$ cat config.mk
export PLATFORM = ihp-sg13g2
export DESIGN_NAME = ifetch_resp
export DESIGN_NICKNAME = d
export VERILOG_FILES = /design/src/rtl/ifetch_resp.sv
export SDC_FILE = /design/constraint.sdc
export NUM_CORES = 1
export LEC_CHECK = 0
export BUFFER_PORTS_ARGS = -buffer_cell sg13g2_buf_2
export CAP_MARGIN = 20
export CORE_ASPECT_RATIO = 1.4
export CORE_MARGIN = 20
export CORE_UTILIZATION = 32
export CTS_BUF_LIST = sg13g2_buf_2 sg13g2_buf_4 sg13g2_buf_8
export DETAILED_ROUTE_END_ITERATION = 12
export GPL_ROUTABILITY_DRIVEN = 0
export SLEW_MARGIN = 25
export SYNTH_ARGS = -nofsm -noshare
export SYNTH_HDL_FRONTEND = slang
export SYNTH_SLANG_ARGS = --single-unit
export TNS_END_PERCENT = 5
$ cat constraint.sdc
create_clock -name clk -period 1.7 [get_ports clk]
set_input_delay 0 -clock clk [delete_from_list [all_inputs] [get_ports clk]]
set_output_delay 0 -clock clk [all_outputs]
set_load 0.005 [all_outputs]
$ cat src/rtl/ifetch_resp.sv
// ---------------------------------------------------------------------------
// ifetch_resp
//   Instruction-side responder between the PC stage and the IF/ID boundary.
//   Runs one request/ack transaction on the instruction bus per fetch. It
//   presents the fetched word with a valid flag and freezes the PC stage
//   (fetch_stall) while a fetch is outstanding. A word that completes during a
//   downstream stall is parked in a one-entry buffer (HOLD). A flush kills
//   whatever is in flight or parked. Misaligned fetch addresses and bus
//   timeouts are reported as flagged NOP slots.
//
// Ports
//   clk, rst           clock, synchronous active-high reset
//   stall              downstream stall (ID and later)
//   flush              pipeline flush, highest priority
//   iram_en, pc        fetch request and address from the PC stage
//   ibus_req/addr      bus request (held until ack) and its address
//   ibus_ack/rdata     bus completion and read data (same cycle)
//   fetch_stall        combinational freeze request to the PC stage
//   inst, inst_pc      registered instruction and its address
//   inst_valid         slot holds a live instruction
//   inst_adel          slot is an address-error NOP
//   inst_buserr        slot is a bus-timeout NOP
// ---------------------------------------------------------------------------
module ifetch_resp #(
    parameter int unsigned TIMEOUT = 255,
    parameter logic [31:0] NOP     = 32'h0000_0000
) (
    input  logic        clk,
    input  logic        rst,
    input  logic        stall,
    input  logic        flush,
    input  logic        iram_en,
    input  logic [31:0] pc,
    output logic        ibus_req,
    output logic [31:0] ibus_addr,
    input  logic        ibus_ack,
    input  logic [31:0] ibus_rdata,
    output logic        fetch_stall,
    output logic [31:0] inst,
    output logic [31:0] inst_pc,
    output logic        inst_valid,
    output logic        inst_adel,
    output logic        inst_buserr
);

    localparam int CW = $clog2(TIMEOUT + 1);
    localparam logic [CW-1:0] CNT_LAST = CW'(TIMEOUT - 1);

    typedef enum logic [1:0] {
        S_IDLE,
        S_WAIT,
        S_HOLD
    } state_t;

    state_t        state_q, state_d;
    logic [31:0]   addr_q, addr_d;
    logic [31:0]   buf_q, buf_d;
    logic          kill_q, kill_d;
    logic [CW-1:0] cnt_q, cnt_d;

    logic [31:0]   inst_q, inst_d;
    logic [31:0]   inst_pc_q, inst_pc_d;
    logic          valid_q, valid_d;
    logic          adel_q, adel_d;
    logic          buserr_q, buserr_d;

    // Output-register load request produced by the state logic.
    logic          load;
    logic [31:0]   ld_inst;
    logic [31:0]   ld_pc;
    logic          ld_adel;
    logic          ld_buserr;

    logic          accept;
    logic          aligned;

    assign accept  = iram_en & ~flush & ~stall;
    assign aligned = (pc[1:0] == 2'b00);

    always_comb begin
        state_d     = state_q;
        addr_d      = addr_q;
        buf_d       = buf_q;
        kill_d      = kill_q;
        cnt_d       = cnt_q;
        ibus_req    = 1'b0;
        ibus_addr   = addr_q;
        fetch_stall = 1'b0;
        load        = 1'b0;
        ld_inst     = NOP;
        ld_pc       = addr_q;
        ld_adel     = 1'b0;
        ld_buserr   = 1'b0;

        case (state_q)
            S_IDLE: begin
                if (accept) begin
                    if (aligned) begin
                        ibus_req  = 1'b1;
                        ibus_addr = pc;
                        if (ibus_ack) begin
                            load    = 1'b1;
                            ld_inst = ibus_rdata;
                            ld_pc   = pc;
                        end else begin
                            addr_d      = pc;
                            cnt_d       = '0;
                            state_d     = S_WAIT;
                            fetch_stall = 1'b1;
                        end
                    end else begin
                        load    = 1'b1;
                        ld_pc   = pc;
                        ld_adel = 1'b1;
                    end
                end
            end

            S_WAIT: begin
                ibus_req    = 1'b1;
                ibus_addr   = addr_q;
                fetch_stall = kill_q | ~ibus_ack;
                cnt_d       = (cnt_q == CNT_LAST) ? cnt_q : cnt_q + CW'(1);
                if (ibus_ack) begin
                    if (kill_q || flush) begin
                        kill_d  = 1'b0;
                        state_d = S_IDLE;
                    end else if (!stall) begin
                        load    = 1'b1;
                        ld_inst = ibus_rdata;
                        ld_pc   = addr_q;
                        state_d = S_IDLE;
                    end else begin
                        buf_d   = ibus_rdata;
                        state_d = S_HOLD;
                    end
                end else if (cnt_q == CNT_LAST) begin
                    if (kill_q || flush) begin
                        kill_d  = 1'b0;
                        state_d = S_IDLE;
                    end else if (!stall) begin
                        load      = 1'b1;
                        ld_pc     = addr_q;
                        ld_buserr = 1'b1;
                        state_d   = S_IDLE;
                    end
                    // A live timeout under stall waits here (counter saturated)
                    // so the error slot cannot overwrite an instruction that ID
                    // has not yet taken.
                end else if (flush) begin
                    kill_d = 1'b1;
                end
            end

            S_HOLD: begin
                if (flush) begin
                    state_d = S_IDLE;
                end else if (!stall) begin
                    load    = 1'b1;
                    ld_inst = buf_q;
                    ld_pc   = addr_q;
                    state_d = S_IDLE;
                    if (accept) begin
                        if (aligned) begin
                            ibus_req  = 1'b1;
                            ibus_addr = pc;
                            addr_d    = pc;
                            if (ibus_ack) begin
                                // Output reg is busy with the parked word this
                                // cycle, so park the new one and drain it next.
                                buf_d   = ibus_rdata;
                                state_d = S_HOLD;
                            end else begin
                                cnt_d       = '0;
                                state_d     = S_WAIT;
                                fetch_stall = 1'b1;
                            end
                        end else begin
                            // The adel slot also needs the output reg; freeze
                            // the PC for one cycle and accept it from IDLE.
                            fetch_stall = 1'b1;
                        end
                    end
                end
            end

            default: state_d = S_IDLE;
        endcase
    end

    // Output register: flush clears, a load wins next, stall holds, and an
    // unstalled cycle without a load empties the slot.
    always_comb begin
        inst_d    = inst_q;
        inst_pc_d = inst_pc_q;
        valid_d   = valid_q;
        adel_d    = adel_q;
        buserr_d  = buserr_q;
        if (flush) begin
            inst_d   = NOP;
            valid_d  = 1'b0;
            adel_d   = 1'b0;
            buserr_d = 1'b0;
        end else if (load) begin
            inst_d    = ld_inst;
            inst_pc_d = ld_pc;
            valid_d   = 1'b1;
            adel_d    = ld_adel;
            buserr_d  = ld_buserr;
        end else if (!stall) begin
            inst_d   = NOP;
            valid_d  = 1'b0;
            adel_d   = 1'b0;
            buserr_d = 1'b0;
        end
    end

    always_ff @(posedge clk) begin
        if (rst) begin
            state_q   <= S_IDLE;
            addr_q    <= '0;
            buf_q     <= NOP;
            kill_q    <= 1'b0;
            cnt_q     <= '0;
            inst_q    <= NOP;
            inst_pc_q <= '0;
            valid_q   <= 1'b0;
            adel_q    <= 1'b0;
            buserr_q  <= 1'b0;
        end else begin
            state_q   <= state_d;
            addr_q    <= addr_d;
            buf_q     <= buf_d;
            kill_q    <= kill_d;
            cnt_q     <= cnt_d;
            inst_q    <= inst_d;
            inst_pc_q <= inst_pc_d;
            valid_q   <= valid_d;
            adel_q    <= adel_d;
            buserr_q  <= buserr_d;
        end
    end

    assign inst        = inst_q;
    assign inst_pc     = inst_pc_q;
    assign inst_valid  = valid_q;
    assign inst_adel   = adel_q;
    assign inst_buserr = buserr_q;

endmodule

==> flow_metrics.py, run 1 <==
metrics = {
    "status": {
        "status": "finished with violations",
        "violations": "max-fanout violations",
    },
    "setup_path": {
        "path_buf_inv": 2,
        "critPathSlowestCell": "or4_1",
        "cp_max_fo": 8,
        "crit_chain": "nand4_1, or4_1, a21oi_2, buf_8, buf_1, nand2_1, a221oi_1",
        "slowest_delay_ns": 0.31,
        "reg2reg_depth": 7,
        "cp.arrival_ns": 1.70,
        "worstSetupEndpointType": "flop",
        "critical_path_class": "reg -> reg",
        "required_ns": 1.85,
        "start_kind": "flop",
        "crit_cells": 7,
        "path_delay_family": "simple AND/OR/NAND/NOR gates",
    },
    "drt": {
        "routed-via-count": 6681,
        "wl_per_cell_um": 23.6,
        "drtIter0Drc": 252,
        "drtPass1Iterations": 4,
        "routed-wl-metal4_um": 688,
        "metal3WireLength_um": 12700,
        "ant_nets": 0,
        "wl_metal2_um": 16600,
        "routed_wl_um": 30000,
        "vias_per_cell": 5.26,
        "drc": 0,
    },
    "timing": {
        "fmax_mhz": 647,
        "finalCritPeriodShare": 0.909,
        "whs_ns": 0.0805,
        "finalHoldViolCount": 0,
        "fin_setup_tns_ns": 0,
        "report.final.setup_viol": 0,
        "relSlewSlack": 0.867,
        "rsz0062_at_grt": "false",
        "tightestPinTransition_ns": 0.334,
        "drv_slew": 0,
        "period_needed_ns": 1.55,
        "fin_skew_ns": 0.00707,
        "drv_fanout": 1,
    },
    "logic_synthesis": {
        "yosys_warnings": 1,
        "syn-mean-instance-area_um2": 16.4,
        "synth_common_cells": "nand2_1, dfrbpq_1, a21oi_1",
        "synthTopCellsByArea": "dfrbpq_1, nand2_1, a21oi_1",
        "netlist_area_um2": 12900,
        "yosysMostFrequentCell": "nand2_1",
        "yosys.area.top_type": "dfrbpq_1",
        "yosysSeqAreaShare": 0.539,
        "synth_top_area_frac": 0.539,
        "synth_ff_type": "dfrbpq_1",
        "synth_cells": 789,
        "synth_cell_type_count": 33,
        "synth-seq-cells": 142,
    },
    "run": {
        "maxCapViolCount": 0,
    },
    "floorplanning": {
        "chipWidth_um": 210,
        "ios": 171,
        "placementRows": 62,
        "dieHeight_um": 278,
        "die_area_um2": 58300,
        "start_util": 0.325,
        "core_um2": 39700,
        "num_tap_cells": 0,
    },
    "cts": {
        "clk_latency_ns": 0.30,
        "cts.root.buffer_cell": "buf_8",
        "cts_tree": "built",
        "htree_levels": 5,
        "cts_buffers": 49,
        "cts_num_sinks": 142,
        "clock_path_buffers": 3,
        "clk_pin_slew_ns": 0.03,
    },
    "cells_and_area": {
        "syn2layout_area_growth_pct": 37.0,
        "n_antenna_cell": 0,
        "seq_area_um2": 6960,
        "fin_cells": 1269,
        "multi_input_area_um2": 4740,
        "final.fill_count": 2426,
        "nets": 1327,
        "drive_above_1_share": 0.185,
    },
    "min_path": {
        "hp-class": "in -> reg",
        "hold_depth": 6,
    },
    "power": {
        "p_leak_nw": 1470,
        "vdd_drop_max_v": 0.0203,
        "powerDensity_nw_per_um2": 466,
    },
    "global_route": {
        "grtUsageTotal": 0.0702,
        "antenna_found_initial": 0,
        "grt_first_pass_wirelength_um": 46900,
        "grt_pass1_vias": 6996,
        "overflow": 0,
        "grt_max_degree": 17,
    },
    "place": {
        "port_buffers": 170,
        "dpl.hpwl_um": 23500,
        "dp_cells": 1133,
    },
}
-- final timing paths --
check	startpoint	end	slack, ns
max	cnt_q[4]	inst_pc[24]	0.15
min	iram_en	inst_adel	0.08
max reg2reg	cnt_q[4]	inst_pc[24]	0.15
min reg2reg	buf_q[10]	buf_q[10]	0.30
-- state kept, by name (all words and copies together), names as in the netlist, 2 cells and up --
name and count:
addr_q 32, buf_q 32, cnt_q 8, inst 32, inst_pc 32, state_q 2
-- tightest hold or removal path: stages --
cell and delay (ns):
buf_2 0.07, nand2b_2 0.04, nor4_2 0.04, buf_1 0.10
a22oi_1 0.07, nor2_1 0.04
-- cell usage in the layout, fill, tap and decap left out, drive strengths merged, types with 7 or more instances in the layout --
cell type,instances
tiehi,142
a22oi,36
nand2,231
inv,54
buf,328
a21oi,138
dlygate4sd3,68
o21ai,38
dfrbpq,142
and2,7
nor2b,7
a221oi,32
nor2,16
-- stage by stage --
stage	setup slack (ns)	total power, mW	instance area, um2	utilization
final	0.155	8.24	17700	0.445
after global routing	0.0113	8.52	17700	0.445
after CTS	0.00121	8.29	17600	0.444
after detailed placement	0.0145	4.95	15300	0.385
after global placement	0.247	4.94	15300	0.385
after floorplan	0.547	4.80	13900	-
-- power by group --
part / total, mW / switching, mW / internal (mW)
registers: 4.60 / 0.0162 / 4.58
logic: 0.409 / 0.210 / 0.199
clock network: 3.23 / 1.09 / 2.13
-- timing repair --
| action | 4_1_cts | 5_1_grt |
|---|---|---|
| hold buffers | 68 | 0 |
| setup buffers | 0 | 5 |
| gates resized for setup | 0 | 2 |
| endpoints found under the hold margin | 130 | 0 |
| setup endpoints to repair | 0 | 15 |
-- per-layer routing --
layer	global-route usage	share of wire	vias up
Metal5	0	0	-
Metal4	0.000613	0.023	0
Metal3	0.106	0.42	98
Metal2	0.184	0.55	2971
Metal1	-	-	3612
-- layout make-up --
cell class / count / share of cell area
clock inverter: 14 / 0.00431
clock buffer: 49 / 0.0653
timing repair buffer: 347 / 0.198
sequential: 142 / 0.393
inverter: 40 / 0.0123
multi-input combinational: 535 / 0.268
tie: 142 / 0.0583
-- cells by family (layout without fill, tap and decap cells) --
family	Yosys count	in the layout	synth area share
flops	142	142	0.539
simple gates	285	285	0.170
other cells	1	142	0.000562
xor+xnor	4	4	0.00450
compound gates	246	246	0.193
buf+inv	111	450	0.0934
Power figures use the tool's default switching activity.
==> run 2, diff against run 1 <==
CELL_PAD_IN_SITES_DETAIL_PLACEMENT = 0   (was unset)
CELL_PAD_IN_SITES_GLOBAL_PLACEMENT = 1   (was unset)
CORE_MARGIN = 18   (was 20)
PLACE_DENSITY_LB_ADDON = 0.1   (was unset)
==> run 2 against run 1 <==
Net effect:
- the run still ends with max-fanout violations unresolved
- sequential share of layout area about the same
- design area barely moved
- critical path depth did not move
- via count fell by 1.4%
- critical endpoint is now ibus_addr[21]
- largest cell class unchanged
- highest routed layer unchanged
==> flow_metrics.py, run 2 (synthesized netlist as in run 1, its figures left out) <==
metrics = {
    "setup_path": {
        "critical_path_class": "reg -> out",
        "cp_max_fo": 8,
        "worstSetupEndpointType": "output port",
        "required_ns": 1.70,
        "cp.arrival_ns": 1.52,
        "start_kind": "flop",
    },
    "global_route": {
        "grt_max_degree": 17,
        "grtUsageTotal": 0.0737,
        "antenna_found_initial": 0,
        "grt_pass1_vias": 7325,
        "grt_first_pass_wirelength_um": 48000,
        "overflow": 0,
    },
    "cts": {
        "cts_num_sinks": 142,
        "htree_levels": 5,
        "clock_path_buffers": 3,
        "clk_latency_ns": 0.30,
        "cts_buffers": 49,
        "cts_tree": "built",
        "cts.root.buffer_cell": "buf_8",
        "clk_pin_slew_ns": 0.03,
    },
    "min_path": {
        "hp-class": "in -> reg",
    },
    "drt": {
        "wl_per_cell_um": 24.5,
        "routed_wl_um": 30900,
        "ant_nets": 0,
        "drc": 0,
        "drtPass1Iterations": 4,
        "routed-via-count": 6587,
        "drtIter0Drc": 235,
        "vias_per_cell": 5.23,
    },
    "timing": {
        "finalCritPeriodShare": 0.892,
        "layout_setup_ws_ns": 0.184,
        "tightestPinTransition_ns": 0.369,
        "finalHoldViolCount": 0,
        "drv_fanout": 1,
        "relSlewSlack": 0.853,
        "period_needed_ns": 1.52,
        "drv_slew": 0,
        "rsz0062_at_grt": "false",
        "report.final.setup_viol": 0,
        "fin_skew_ns": 0.00450,
        "fin_setup_tns_ns": 0,
        "fmax_mhz": 659,
    },
    "place": {
        "dp_slack_ns": 0.138,
        "dp_cells": 1126,
        "dpl.hpwl_um": 23900,
        "port_buffers": 170,
    },
    "floorplanning": {
        "start_util": 0.325,
        "placementRows": 62,
        "chipWidth_um": 206,
        "dieHeight_um": 274,
        "ios": 171,
        "die_area_um2": 56300,
        "core_um2": 39700,
        "num_tap_cells": 0,
    },
    "run": {
        "maxCapViolCount": 0,
    },
    "cells_and_area": {
        "utilization": 0.445,
        "drive_above_1_share": 0.194,
        "fin_cells": 1260,
        "nets": 1318,
        "final_cell_mix": "nand2_1, buf_2, dfrbpq_1, tiehi, a21oi_1",
        "n_antenna_cell": 0,
        "syn2layout_area_growth_pct": 36.9,
        "final.fill_count": 2494,
        "final_common_cell": "nand2_1",
    },
    "power": {
        "vdd_drop_max_v": 0.00968,
        "p_leak_nw": 1460,
        "powerDensity_nw_per_um2": 467,
    },
    "status": {
        "violations": "max-fanout violations",
        "status": "finished with violations",
    },
}
[run 2: cell type report]
class / count / area (um2) / area share
clock inverters: 14 / 76.2 / 0.00431
tie cells: 142 / 1030 / 0.0583
clock buffers: 49 / 1160 / 0.0654
flip-flops and latches: 142 / 6960 / 0.393
repair buffers: 338 / 3500 / 0.198
inverters: 40 / 218 / 0.0123
multi-input cells: 535 / 4750 / 0.269
[run 2: report_power, final]
group | internal, mW | total, mW | switching [mW]
Sequential | 4.58 | 4.60 | 0.0168
Clock | 2.13 | 3.24 | 1.11
Combinational | 0.199 | 0.408 | 0.209
[run 2: final timing paths]
| check | from | end | slack [ns] | depth (start not counted) |
|---|---|---|---|---|
| worst max-delay path | state_q[0] | ibus_addr[21] | 0.18 | 7 |
| worst min-delay path | ibus_ack | cnt_q[2] | 0.03 | 3 |
| worst min register to register | buf_q[27] | buf_q[27] | 0.30 | 2 |
| worst max register to register | cnt_q[4] | inst_pc[3] | 0.19 | 8 |
[run 2: critical path: stages (launching register included)]
cell      delay [ns]
dfrbpq_1        0.23
nor3_1          0.18
nand3_1         0.13
buf_4           0.13
buf_1           0.12
buf_1           0.16
o21ai_1         0.15
buf_2           0.11
[run 2: metal layers]
| layer | GRT usage | wire [um] |
|---|---|---|
| Metal3 | 0.126 | 14500 |
| Metal5 | 0 | 0 |
| Metal4 | 0.0000769 | 348 |
| Metal2 | 0.172 | 16100 |
[run 2: through the flow]
stage          total power [mW]  area [um2]  hold slack (ns)
4_1_cts                    8.32       17700           0.0120
2_1_floorplan              4.80       13900           0.0977
5_1_grt                    8.54       17700          0.00966
3_5_place_dp               4.95       15300            0.182
6_report                   8.25       17700           0.0331
3_3_place_gp               4.96       15300            0.181
[run 2: repair_timing]
action | in CTS | in global routing
gates resized for setup | 0 | 1
endpoints found under the setup margin | 0 | 2
setup buffers | 0 | 3
endpoints found under the hold margin | 128 | 0
hold buffers | 68 | 0
